**src/rtl/axi4_lite_bus_join_rd_if.sv**
```systemverilog
// AXI4-Lite read-channel bundle (AR + R) used for both upstream masters and the downstream slave.
// The master modport drives requests; the slave modport answers them.
interface axi4_lite_bus_join_rd_if #(
  parameter int A = 32,
  parameter int D = 32
);
  logic         arvalid;
  logic         arready;
  logic [A-1:0] araddr;
  logic [2:0]   arprot;
  logic         rvalid;
  logic         rready;
  logic [D-1:0] rdata;
  logic [1:0]   rresp;

  modport master (
    output arvalid, araddr, arprot, rready,
    input  arready, rvalid, rdata, rresp
  );

  modport slave (
    input  arvalid, araddr, arprot, rready,
    output arready, rvalid, rdata, rresp
  );
endinterface

```
**src/rtl/axi4_lite_bus_join_rd.sv**
```systemverilog
// Two-master to one-slave AXI4-Lite read join: round-robin AR arbitration into a registered AR
// stage, with an in-order route FIFO steering each R beat back to the master that issued it.
module axi4_lite_bus_join_rd #(
  parameter int A     = 32,
  parameter int D     = 32,
  parameter int N_OUT = 4
) (
  input  logic                    aclk,
  input  logic                    areset,
  axi4_lite_bus_join_rd_if.slave  s0,
  axi4_lite_bus_join_rd_if.slave  s1,
  axi4_lite_bus_join_rd_if.master m
);
  localparam int            PW      = $clog2(N_OUT);
  localparam int            CW      = PW + 1;
  localparam logic [CW-1:0] MAX_CNT = CW'(N_OUT);

  logic          r_arvalid;
  logic [A-1:0]  r_araddr;
  logic [2:0]    r_arprot;
  logic          r_last_grant;
  logic [CW-1:0] r_count;
  logic [N_OUT-1:0] r_route;
  logic [PW:0]   r_wr_ptr;
  logic [PW:0]   r_rd_ptr;

  logic          w_fifo_empty;
  logic          w_head;
  logic          w_head_rready;
  logic          w_rready;
  logic          w_r_hs;
  logic          w_any;
  logic          w_grant;
  logic [CW-1:0] w_count_after;
  logic          w_load;

  // R path: head of the route FIFO picks the owning master, zero latency.
  always_comb begin
    w_fifo_empty  = (r_wr_ptr == r_rd_ptr);
    w_head        = r_route[r_rd_ptr[PW-1:0]];
    w_head_rready = w_head ? s1.rready : s0.rready;
    w_rready      = ~areset & ~w_fifo_empty & w_head_rready;
    w_r_hs        = m.rvalid & w_rready;
  end

  // A completing R frees a slot in the same cycle, so a full block can still accept.
  always_comb begin
    w_any         = s0.arvalid | s1.arvalid;
    w_grant       = (s0.arvalid & s1.arvalid) ? ~r_last_grant : s1.arvalid;
    w_count_after = r_count - {{(CW-1){1'b0}}, w_r_hs};
    w_load        = ~areset & (~r_arvalid | m.arready) & (w_count_after < MAX_CNT) & w_any;
  end

  assign s0.arready = w_load & ~w_grant;
  assign s1.arready = w_load & w_grant;

  assign s0.rvalid  = ~areset & m.rvalid & ~w_fifo_empty & ~w_head;
  assign s1.rvalid  = ~areset & m.rvalid & ~w_fifo_empty & w_head;
  assign s0.rdata   = m.rdata;
  assign s1.rdata   = m.rdata;
  assign s0.rresp   = m.rresp;
  assign s1.rresp   = m.rresp;

  assign m.rready   = w_rready;
  assign m.arvalid  = r_arvalid;
  assign m.araddr   = r_araddr;
  assign m.arprot   = r_arprot;

  always_ff @(posedge aclk or posedge areset) begin
    if (areset) begin
      r_arvalid    <= 1'b0;
      r_araddr     <= '0;
      r_arprot     <= '0;
      r_last_grant <= 1'b1;
    end else if (w_load) begin
      r_arvalid    <= 1'b1;
      r_araddr     <= w_grant ? s1.araddr : s0.araddr;
      r_arprot     <= w_grant ? s1.arprot : s0.arprot;
      r_last_grant <= w_grant;
    end else if (m.arready) begin
      r_arvalid    <= 1'b0;
    end
  end

  always_ff @(posedge aclk or posedge areset) begin
    if (areset) begin
      r_count <= '0;
    end else begin
      case ({w_load, w_r_hs})
        2'b10:   r_count <= r_count + 1'b1;
        2'b01:   r_count <= r_count - 1'b1;
        default: r_count <= r_count;
      endcase
    end
  end

  always_ff @(posedge aclk or posedge areset) begin
    if (areset) begin
      r_route  <= '0;
      r_wr_ptr <= '0;
      r_rd_ptr <= '0;
    end else begin
      if (w_load) begin
        r_route[r_wr_ptr[PW-1:0]] <= w_grant;
        r_wr_ptr                  <= r_wr_ptr + 1'b1;
      end
      if (w_r_hs) begin
        r_rd_ptr <= r_rd_ptr + 1'b1;
      end
    end
  end
endmodule

```
**src/flat_wrapper.sv**
```systemverilog
// flat-port wrapper written by rule: the top's interface ports become plain ports
module axi4_lite_bus_join_rd_flat 
#(
  parameter int A     = 32,
  parameter int D     = 32,
  parameter int N_OUT = 4
)
  (aclk, areset, s0_arvalid, s0_araddr, s0_arprot, s0_rready, s0_arready, s0_rvalid, s0_rdata, s0_rresp, s1_arvalid, s1_araddr, s1_arprot, s1_rready, s1_arready, s1_rvalid, s1_rdata, s1_rresp, m_arvalid, m_araddr, m_arprot, m_rready, m_arready, m_rvalid, m_rdata, m_rresp);
  axi4_lite_bus_join_rd_if #(.A(A), .D(D)) s0_i ();
  axi4_lite_bus_join_rd_if #(.A(A), .D(D)) s1_i ();
  axi4_lite_bus_join_rd_if #(.A(A), .D(D)) m_i ();
  input  logic aclk;
  input  logic areset;
  input wire logic [$bits(s0_i.arvalid)-1:0] s0_arvalid;
  input wire logic [$bits(s0_i.araddr)-1:0] s0_araddr;
  input wire logic [$bits(s0_i.arprot)-1:0] s0_arprot;
  input wire logic [$bits(s0_i.rready)-1:0] s0_rready;
  output wire logic [$bits(s0_i.arready)-1:0] s0_arready;
  output wire logic [$bits(s0_i.rvalid)-1:0] s0_rvalid;
  output wire logic [$bits(s0_i.rdata)-1:0] s0_rdata;
  output wire logic [$bits(s0_i.rresp)-1:0] s0_rresp;
  input wire logic [$bits(s1_i.arvalid)-1:0] s1_arvalid;
  input wire logic [$bits(s1_i.araddr)-1:0] s1_araddr;
  input wire logic [$bits(s1_i.arprot)-1:0] s1_arprot;
  input wire logic [$bits(s1_i.rready)-1:0] s1_rready;
  output wire logic [$bits(s1_i.arready)-1:0] s1_arready;
  output wire logic [$bits(s1_i.rvalid)-1:0] s1_rvalid;
  output wire logic [$bits(s1_i.rdata)-1:0] s1_rdata;
  output wire logic [$bits(s1_i.rresp)-1:0] s1_rresp;
  output wire logic [$bits(m_i.arvalid)-1:0] m_arvalid;
  output wire logic [$bits(m_i.araddr)-1:0] m_araddr;
  output wire logic [$bits(m_i.arprot)-1:0] m_arprot;
  output wire logic [$bits(m_i.rready)-1:0] m_rready;
  input wire logic [$bits(m_i.arready)-1:0] m_arready;
  input wire logic [$bits(m_i.rvalid)-1:0] m_rvalid;
  input wire logic [$bits(m_i.rdata)-1:0] m_rdata;
  input wire logic [$bits(m_i.rresp)-1:0] m_rresp;
  assign s0_i.arvalid = s0_arvalid;
  assign s0_i.araddr = s0_araddr;
  assign s0_i.arprot = s0_arprot;
  assign s0_i.rready = s0_rready;
  assign s0_arready = s0_i.arready;
  assign s0_rvalid = s0_i.rvalid;
  assign s0_rdata = s0_i.rdata;
  assign s0_rresp = s0_i.rresp;
  assign s1_i.arvalid = s1_arvalid;
  assign s1_i.araddr = s1_araddr;
  assign s1_i.arprot = s1_arprot;
  assign s1_i.rready = s1_rready;
  assign s1_arready = s1_i.arready;
  assign s1_rvalid = s1_i.rvalid;
  assign s1_rdata = s1_i.rdata;
  assign s1_rresp = s1_i.rresp;
  assign m_arvalid = m_i.arvalid;
  assign m_araddr = m_i.araddr;
  assign m_arprot = m_i.arprot;
  assign m_rready = m_i.rready;
  assign m_i.arready = m_arready;
  assign m_i.rvalid = m_rvalid;
  assign m_i.rdata = m_rdata;
  assign m_i.rresp = m_rresp;
  axi4_lite_bus_join_rd #(.A(A), .D(D), .N_OUT(N_OUT)) u_core (.aclk(aclk), .areset(areset), .s0(s0_i), .s1(s1_i), .m(m_i));
endmodule
```
**config.mk**
```make
export PLATFORM = asap7
export DESIGN_NAME = axi4_lite_bus_join_rd_flat
export DESIGN_NICKNAME = d
export VERILOG_FILES = /design/src/rtl/axi4_lite_bus_join_rd_if.sv /design/src/rtl/axi4_lite_bus_join_rd.sv /design/src/flat_wrapper.sv
export SDC_FILE = /design/constraint.sdc
export NUM_CORES = 1
export LEC_CHECK = 0
export ABC_AREA = 0
export BUFFER_PORTS_ARGS = -buffer_cell BUFx3_ASAP7_75t_R
export CORE_ASPECT_RATIO = 1.1
export CORE_MARGIN = 1
export CORE_UTILIZATION = 48
export CORNER = BC
export CTS_BUF_LIST = BUFx8_ASAP7_75t_R
export CTS_CLUSTER_DIAMETER = 50
export DETAILED_ROUTE_END_ITERATION = 10
export HOLD_SLACK_MARGIN = 2.0
export PLACE_DENSITY = 0.89
export SKIP_CTS_REPAIR_TIMING = 1
export SLEW_MARGIN = 25
export SYNTH_ARGS = -nofsm -noshare
export SYNTH_HDL_FRONTEND = slang
export SYNTH_SLANG_ARGS = --single-unit
```
**constraint.sdc**
```tcl
# times in ps, capacitances in fF
create_clock -name aclk -period 453 [get_ports aclk]
set_input_delay 90.6 -clock aclk [delete_from_list [all_inputs] [get_ports aclk]]
set_output_delay 90.6 -clock aclk [all_outputs]
set_load 1 [all_outputs]
```
==> results of run 1 <==
## through the flow
stage	setup WS [ps]	utilization (%)	total power [uW]	cells	hold WS (ps)
detailed placement	123	57.1	733	559	39.4
floorplan	19.4	-	626	449	38.1
global route	93.1	58.2	870	566	40.1
finish	101	58.2	841	566	39.6
global placement	128	57.1	724	559	39.4
CTS	102	58.2	844	566	39.6
## power breakdown
group / switching, uW / leakage (uW) / internal, uW
Sequential: 74.1 / 0.00616 / 274
Clock: 53.0 / 0.000962 / 61.2
Combinational: 173 / 0.0271 / 205
## synth_stat cells
master       count  area share [%]
BUFx2           82              12
NAND2x1         77              13
DFFASRHQNx1     50              38
INVx1           45             3.9
AOI21x1         39             9.1
AND4x1          30             6.1
AND3x1          11             1.9
BUFx6f           8             2.3
AND4x2           7             1.6
XOR2x2           6             1.9
OA21x2           5             1.0
OR3x1            5            0.87
AO21x1           4            0.70
NOR2x1           3            0.52
OAI21x1          3            0.70
OR2x2            3            0.52
XNOR2x2          3            0.96
AND2x2           2            0.35
AND5x1           2            0.47
BUFx3            2            0.35
NAND3x1          2            0.64
OA211x2          2            0.47
AO221x1          1            0.29
NOR3x1           1            0.32
OAI22x1          1            0.29
OR2x4            1            0.23
OR3x2            1            0.20
OR4x1            1            0.20
TIEHIx1          1           0.087
XNOR2x1          1            0.35
XOR2x1           1            0.35
## cells by family (layout without fill, tap and decap cells)
family | after synthesis | count (layout) | synth area share (%)
simple gates | 146 | 146 | 27.4
xor+xnor | 11 | 11 | 3.58
other cells | 1 | 50 | 0.0873
compound gates | 55 | 55 | 12.5
flops | 50 | 50 | 37.8
buf+inv | 137 | 176 | 18.5
## final timing paths
path / from / end / slack (ps)
setup / recovery: u_core.r_rd_ptr[1] / s0_arready / 101
hold reg to reg: u_core.m.araddr[12] / u_core.m.araddr[12] / 40
max in group asynchronous: areset / u_core.r_last_grant / 324
setup reg to reg: u_core.r_rd_ptr[1] / u_core.m.araddr[11] / 141
min in group asynchronous: areset / u_core.m.arvalid / 81
hold / removal: u_core.m.araddr[12] / u_core.m.araddr[12] / 40
## layer usage
metal	vias to the layer above	share of wire, %
M5	40	6.7
M1	1344	-
M4	120	12
M6	0	0.58
M2	1879	31
M7	-	0
M3	272	49
## area by class of cell
class | count | area [um^2]
clock buffer | 6 | 1.05
clock inverter | 1 | 0.0729
fill | 554 | 42.5
inverter | 45 | 1.97
multi-input combinational | 212 | 21.8
sequential | 50 | 19.0
tap | 78 | 2.27
tie | 50 | 2.19
timing repair buffer | 124 | 10.9
## worst register-to-register path, delay by kind of cell, from the launching register on
family | cells | stage delay (ps)
buffers and inverters | 1 | 41
xor gates and xnor gates | 2 | 53
and+or+nand+nor | 3 | 103
AOI/OAI and AO/OA | 2 | 38
DFF | 1 | 63
## state kept, by name, summed over array words and instances (netlist names)
register,count
u_core.m.araddr,32
u_core.r_route,4
u_core.m.arprot,3
u_core.r_count,3
u_core.r_rd_ptr,3
u_core.r_wr_ptr,3
u_core.m.arvalid,1
u_core.r_last_grant,1
==> impl_metrics.py, run 1 <==
metrics = {
    "layout": {
        "layout.cells.most_common_list": "BUFx3 (123), NAND2x1 (77), DFFASRHQNx1 (50), TIEHIx1 (50), INVx1 (45)",
        "nets": 600,
        "antenna_cells": 0,
        "mostFrequentLayoutCell": "BUFx3",
        "design_area_um2": 59.2,
        "drive_gt1_share_pct": 33.0,
        "synthToLayoutAreaGrowth_pct": 18.2,
    },
    "route": {
        "vias": 3655,
        "drtPass1Iterations": 4,
        "wl_m2_um": 324,
        "via_per_inst": 6.46,
        "m4_length_um": 128,
        "drt_iter0_markers": 92,
        "wire_per_inst_um": 1.82,
        "routed-wl-m3_um": 502,
        "drt_drc_violations_left": 0,
        "antenna_left": 0,
        "wl_mm": 1.03,
    },
    "timing": {
        "hold_viol_final": 0,
        "fin_crit_ps": 352,
        "timing.fmax_mhz": 2840,
        "period_share_pct": 77.7,
        "drv_slew": 0,
        "worst_slew_pin_slew_ps": 136,
        "tns_ps": 0,
        "grt_setup_unrepaired": "false",
        "max_slew_margin_pct": 57.5,
        "final.setup_skew_ps": 3.21,
        "setup_violations": 0,
    },
    "placed_design": {
        "gp_congestion": 0.524,
        "portBuffers": 118,
        "hpwl_um": 786,
        "placed_cell_area_um2": 58.1,
    },
    "global_routing": {
        "use_m3_pct": 17.1,
        "grt_start_max_net_pins": 53,
        "gr-max-usage-layer": "M2",
        "grt_pass1_vias": 3636,
        "grt_remaining_overflow": 0,
        "grt_use_m2_pct": 17.6,
        "grt_usage_pct": 8.40,
        "grt_util_m4_pct": 2.92,
        "grt_pass1_wl_mm": 1.65,
    },
    "worst_setup_path": {
        "r2r_cells": 8,
        "crit_path_start_kind": "flip-flop",
        "crit_required_ps": 362,
        "cp_top_family": "simple AND/OR/NAND/NOR gates",
        "crit_type": "reg -> out",
        "crit_path_top_delay_cell": "DFFASRHQNx1",
        "path_max_fanout": 9,
        "cp-end-kind": "output port",
        "path_depth": 7,
        "path_cells": "XOR2x1 > OR3x2 > AND5x1 > OA21x2 > XNOR2x1 > AND3x1 > BUFx3",
        "cp_num_buf_inv": 1,
        "cp_data_arrival_time_ps": 261,
        "slowest_delay_ps": 63,
    },
    "floorplanning": {
        "fp.coreArea_um2": 102,
        "num_rows": 39,
        "dieHeight_um": 12.7,
        "die_x_um": 11.7,
        "ios": 221,
        "start_util_pct": 49.2,
        "die_area_um2": 149,
    },
    "clock_network": {
        "clock_latency_ps": 38,
        "cts_root_buf": "BUFx8",
        "cts.sinks": 50,
        "numCtsBuffers": 5,
        "h-tree-depth": 2,
        "cts_tree": "built",
        "clockBufferDepth": 2,
        "clkTransAtPathRegs_ps": 14,
    },
    "synth": {
        "synth_cells": 400,
        "ys_warn_count": 1,
        "synth-seq-area-share_pct": 37.8,
        "synth_cell_type_count": 31,
        "syn_area_per_cell_um2": 0.125,
        "ys_ff_latch": 50,
        "synth_area_um2": 50.1,
    },
    "run": {
        "drv_cap": 0,
    },
    "status": {
        "status": "finished clean",
    },
    "power_and_ir_drop": {
        "peakVddDrop_uv": 3680,
        "p_leak_uw": 0.0343,
        "power.density_nw_per_um2": 14200,
    },
    "worst_hold_path": {
        "holdPathStages": 1,
        "hold_class": "reg -> reg",
    },
}
No activity file was read; power rests on OpenSTA's default activity.
==> run 2: changes to the inputs <==
--- a/config.mk
+++ b/config.mk
@@ -9,13 +9,13 @@
 export BUFFER_PORTS_ARGS = -buffer_cell BUFx3_ASAP7_75t_R
 export CORE_ASPECT_RATIO = 1.1
 export CORE_MARGIN = 1
-export CORE_UTILIZATION = 48
+export CORE_UTILIZATION = 43
 export CORNER = BC
 export CTS_BUF_LIST = BUFx8_ASAP7_75t_R
 export CTS_CLUSTER_DIAMETER = 50
 export DETAILED_ROUTE_END_ITERATION = 10
 export HOLD_SLACK_MARGIN = 2.0
-export PLACE_DENSITY = 0.89
+export PLACE_DENSITY = 0.84
 export SKIP_CTS_REPAIR_TIMING = 1
 export SLEW_MARGIN = 25
 export SYNTH_ARGS = -nofsm -noshare
==> constraint.sdc (replaced) <==
# times in ps, capacitances in fF
create_clock -name aclk -period 305 [get_ports aclk]
set_input_delay 61 -clock aclk [delete_from_list [all_inputs] [get_ports aclk]]
set_output_delay 61 -clock aclk [all_outputs]
set_load 1 [all_outputs]
==> run 2 against run 1 <==
  * The run now ends with negative setup slack unresolved
  * Power grew 51%
  * Hold slack lost 11 ps
  * Register-to-register slack lost 130 ps
  * Worst setup slack lost 100 ps
  * Utilization shrank 5.0 points
  * Sequential cell count is the same
  * Critical endpoint unchanged
==> impl_metrics.py, run 2 (synthesized netlist as in run 1, its figures left out) <==
metrics = {
    "layout": {
        "nets": 610,
        "largest_reg_flops": 32,
        "layout.cells.most_common_list": "BUFx3 (131), NAND2x1 (77), DFFASRHQNx1 (50), TIEHIx1 (50), INVx1 (45)",
        "antenna_cells": 0,
        "mostFrequentLayoutCell": "BUFx3",
        "drive_gt1_share_pct": 34.5,
        "synthToLayoutAreaGrowth_pct": 20.5,
        "stdcell_count": 581,
        "design_area_um2": 60.4,
    },
    "route": {
        "drtPass1Iterations": 3,
        "vias": 3656,
        "wire_per_inst_um": 1.79,
        "drt_iter0_markers": 46,
        "drt_drc_violations_left": 0,
        "wl_mm": 1.04,
        "via_per_inst": 6.29,
        "antenna_left": 0,
    },
    "timing": {
        "timing.fmax_mhz": 3240,
        "setup_violations": 2,
        "drv_slew": 0,
        "hold_viol_final": 0,
        "final.setup.worst_slack_ps": -3.20,
        "tns_ps": -3.32,
        "whs_ps": 28.9,
        "worst_slew_pin_slew_ps": 126,
        "period_share_pct": 101,
        "grt_setup_unrepaired": "true",
        "max_slew_margin_pct": 60.5,
        "fin_crit_ps": 308,
        "final.setup_skew_ps": 2.54,
    },
    "placed_design": {
        "placed_cell_area_um2": 58.8,
        "portBuffers": 118,
        "hpwl_um": 816,
        "placed_cells": 568,
        "gp_congestion": 0.538,
    },
    "power_and_ir_drop": {
        "pwr-share-comb_pct": 46.7,
        "switching_share_pct": 35.3,
        "power.density_nw_per_um2": 21000,
        "total_power_uw": 1270,
        "peakVddDrop_uv": 6560,
        "seq_power_share_pct": 40.0,
        "power_frac_clock_pct": 13.3,
        "p_sw_uw": 448,
        "internal_power_uw": 820,
        "p_leak_uw": 0.0353,
    },
    "clock_network": {
        "clockBufferDepth": 2,
        "numCtsBuffers": 5,
        "cts_root_buf": "BUFx8",
        "cts.sinks": 50,
        "h-tree-depth": 2,
        "cts_tree": "built",
        "clkTransAtPathRegs_ps": 14,
        "clock_latency_ps": 37,
    },
    "global_routing": {
        "grt_remaining_overflow": 0,
        "grt_pass1_wl_mm": 1.66,
        "grt_usage_pct": 7.67,
        "grt_start_max_net_pins": 52,
        "grt_pass1_vias": 3586,
    },
    "worst_setup_path": {
        "crit_path_start_kind": "flip-flop",
        "crit_path_top_delay_cell": "DFFASRHQNx1",
        "cp_top_family": "simple AND/OR/NAND/NOR gates",
        "path_cells": "XOR2x1 > OR3x2 > AND5x1 > OA21x2 > XNOR2x1 > AND3x1 > BUFx3",
        "crit_type": "reg -> out",
        "cp_data_arrival_time_ps": 247,
        "path_max_fanout": 7,
        "slowest_delay_ps": 62,
        "crit_required_ps": 244,
        "cp-end-kind": "output port",
        "cp_num_buf_inv": 1,
    },
    "worst_hold_path": {
        "hold_class": "in -> reg",
    },
    "status": {
        "status": "finished, violations left",
        "violations": "negative setup slack",
    },
    "floorplanning": {
        "die_area_um2": 164,
        "num_rows": 41,
        "ios": 221,
        "dieHeight_um": 13.3,
        "die_x_um": 12.3,
        "fp.coreArea_um2": 114,
        "start_util_pct": 44.1,
    },
    "run": {
        "drv_cap": 0,
    },
}
==> run 2: cell types whose count changed in the layout (fill, tap and decap cells not counted) <==
cell	change
BUFx3	+8
INVx2	+1
BUFx6f	+1
BUFx4f	+1
==> run 2: worst paths after layout <==
| path | start | cells after the start | to | slack, ps |
|---|---|---|---|---|
| max in group asynchronous | areset | 3 | u_core.r_last_grant | 202 |
| max reg2reg | u_core.r_rd_ptr[1] | 10 | u_core.m.araddr[24] | 6 |
| min reg2reg | u_core.m.arprot[2] | 1 | u_core.m.arprot[2] | 39 |
| min in group asynchronous | areset | 3 | u_core.r_rd_ptr[2] | 56 |
| max | u_core.r_rd_ptr[1] | 7 | s0_arready | -3 |
| min | m_arready | 2 | u_core.m.arvalid | 29 |
==> run 2: power groups by stage <==
stage | clock network (uW) | logic, uW | registers [uW]
CTS | 173 | 583 | 508
global route | 179 | 622 | 514
detailed placement | 0 | 583 | 513
floorplan | 0 | 433 | 497
global placement | 0 | 572 | 512
finish | 168 | 592 | 507
==> run 2: stage by stage <==
step	utilization [%]	worst slack, ps
after floorplan	-	15.1
after global placement	51.7	16.8
after detailed placement	51.7	14.6
after CTS	52.7	-13.7
after global routing	53.2	-8.25
final	53.2	-3.20
==> run 2: per-layer routing <==
metal	vias to the layer above	track usage [%]	wire length, um
M1	1366	-	-
M2	1869	15.8	356
M3	249	15.3	490
M4	129	2.90	108
M5	43	3.30	78
M6	0	0.768	9
M7	-	0	0
==> run 2: cell type report <==
| class | instances | area, um^2 |
|---|---|---|
| Clock buffer | 6 | 1.05 |
| Clock inverter | 2 | 0.102 |
| Fill cell | 579 | 53.2 |
| Inverter | 45 | 2.00 |
| Multi-Input combinational cell | 212 | 21.8 |
| Sequential cell | 50 | 19.0 |
| Tap cell | 82 | 2.39 |
| Tie cell | 50 | 2.19 |
| Timing Repair Buffer | 134 | 11.9 |
==> run 3: changes to the inputs <==
--- a/config.mk
+++ b/config.mk
@@ -8,7 +8,7 @@
 export ABC_AREA = 0
 export BUFFER_PORTS_ARGS = -buffer_cell BUFx3_ASAP7_75t_R
 export CORE_ASPECT_RATIO = 1.1
-export CORE_MARGIN = 1
+export CORE_MARGIN = 1.2
 export CORE_UTILIZATION = 43
 export CORNER = BC
 export CTS_BUF_LIST = BUFx8_ASAP7_75t_R
==> run 3 against run 2 <==
  * Critical path type unchanged
  * Routed wire length grew 1.1%
  * Hold slack gained 0.32 ps
  * First-iteration DRC count up 4.3%
  * Via count shrank 0.71%
  * Clock power decreased by 7%
  * The run still ends with negative setup slack unresolved
  * Utilization up 0.54 points
  * Sequential power is 2% lower
  * Maximum frequency rose by 0.68%
  * Global-route usage decreased by 0.48 points
==> impl_metrics.py, run 3 (synthesized netlist as in run 1, its figures left out) <==
metrics = {
    "floorplanning": {
        "num_rows": 41,
        "die_x_um": 12.7,
        "ios": 221,
        "start_util_pct": 44.4,
        "dieHeight_um": 13.7,
        "fp.coreArea_um2": 113,
        "die_area_um2": 174,
    },
    "worst_setup_path": {
        "path_max_fanout": 6,
        "cp_num_buf_inv": 2,
        "cp_top_family": "compound AO/OA/AOI/OAI gates",
        "cp-end-kind": "output port",
        "path_cells": "INVx1 > OA211x2 > OA21x2 > OA21x2 > XNOR2x1 > AND3x4 > BUFx6f",
        "crit_type": "reg -> out",
        "crit_path_start_kind": "flip-flop",
        "slowest_delay_ps": 52,
        "path_common_cell": "OA21x2",
        "crit_required_ps": 244,
        "crit_path_top_delay_cell": "DFFASRHQNx1",
        "cp_data_arrival_time_ps": 245,
    },
    "placed_design": {
        "placed_cells": 566,
        "portBuffers": 118,
        "placed_cell_area_um2": 58.6,
        "hpwl_um": 834,
        "gp_congestion": 0.519,
        "post-place-ws_ps": -0.128,
    },
    "route": {
        "wl_mm": 1.05,
        "m4_length_um": 108,
        "drtPass1Iterations": 2,
        "antenna_left": 0,
        "routed-wl-m3_um": 507,
        "drt_drc_violations_left": 0,
        "via_per_inst": 6.24,
        "wl_m2_um": 365,
        "wire_per_inst_um": 1.81,
        "vias": 3630,
        "drt_iter0_markers": 48,
    },
    "power_and_ir_drop": {
        "total_power_uw": 1270,
        "power.density_nw_per_um2": 21000,
        "peakVddDrop_uv": 6850,
        "p_leak_uw": 0.0356,
    },
    "run": {
        "drv_cap": 0,
    },
    "layout": {
        "nets": 611,
        "largest_reg_flops": 32,
        "drive_gt1_share_pct": 35.0,
        "fillCellCount": 623,
        "design_area_um2": 60.7,
        "mostFrequentLayoutCell": "BUFx3",
        "stdcell_count": 582,
        "layout.cells.most_common_list": "BUFx3 (131), NAND2x1 (75), DFFASRHQNx1 (50), TIEHIx1 (50), INVx1 (46)",
        "synthToLayoutAreaGrowth_pct": 21.1,
        "multiInputGateArea_um2": 22.1,
        "regArea_um2": 19.0,
        "antenna_cells": 0,
    },
    "timing": {
        "fin_crit_ps": 306,
        "whs_ps": 29.2,
        "max_slew_margin_pct": 60.7,
        "drv_slew": 0,
        "timing.fmax_mhz": 3270,
        "period_share_pct": 100,
        "final.setup_skew_ps": 2.60,
        "final.setup.worst_slack_ps": -1.12,
        "grt_setup_unrepaired": "true",
        "hold_viol_final": 0,
        "worst_slew_pin_slew_ps": 126,
        "setup_violations": 1,
    },
    "clock_network": {
        "clock_latency_ps": 38,
        "h-tree-depth": 2,
        "cts_root_buf": "BUFx8",
        "clkTransAtPathRegs_ps": 14,
        "clockBufferDepth": 2,
        "cts_tree": "built",
        "cts.sinks": 50,
        "numCtsBuffers": 5,
    },
    "global_routing": {
        "grt_remaining_overflow": 0,
        "grt_start_max_net_pins": 52,
        "grt_usage_pct": 7.20,
        "grt_pass1_wl_mm": 1.68,
        "grt_pass1_vias": 3617,
    },
    "status": {
        "status": "finished, violations left",
        "violations": "negative setup slack",
    },
    "worst_hold_path": {
        "hold_class": "in -> reg",
    },
}
## run 3: cell types whose count changed in the layout (fill, tap and decap cells not counted), sizes merged
| cell | previous run | this run |
|---|---|---|
| INV | 47 | 48 |
## run 3: power breakdown
part           internal (uW)  switching [uW]  leakage (uW)  total (uW)
clock network           77.8            78.4      0.000843         156
logic                    335             284        0.0286         620
registers                407            90.7       0.00616         498
total                    821             453        0.0356        1270
## run 3: routing by layer
metal | GRT usage, % | vias up | share of wire (%)
M7 | 0 | - | 0
M1 | - | 1368 | -
M5 | 2.71 | 30 | 6.3
M3 | 14.7 | 237 | 48
M4 | 2.71 | 147 | 10
M2 | 14.8 | 1848 | 35
M6 | 0.499 | 0 | 0.47
## run 3: worst paths after layout
kind	startpoint	to	slack, ps	cells past startpoint
worst max-delay path	u_core.r_rd_ptr[0]	s0_arready	-1	7
max in group asynchronous	areset	u_core.r_last_grant	195	3
worst min-delay path	m_arready	u_core.m.arvalid	29	2
worst min register to register	u_core.m.araddr[6]	u_core.m.araddr[6]	39	1
min in group asynchronous	areset	u_core.r_wr_ptr[2]	61	3
worst max register to register	u_core.r_rd_ptr[0]	u_core.r_wr_ptr[0]	6	9
## run 3: per-stage QoR
step                TNS (ps)  utilization (%)
floorplan                  0                -
global placement           0             51.9
detailed placement    -0.128             51.9
CTS                    -26.9             52.8
global route           -12.1             53.7
finish                 -1.12             53.7
## run 3: area by class of cell
class | instances | share of cell area, %
clock inverters | 3 | 0.264
multi-input cells | 212 | 36.4
repair buffers | 135 | 19.9
flip-flops and latches | 50 | 31.2
tie cells | 50 | 3.60
inverters | 45 | 3.29
clock buffers | 5 | 1.44
well taps | 82 | 3.94
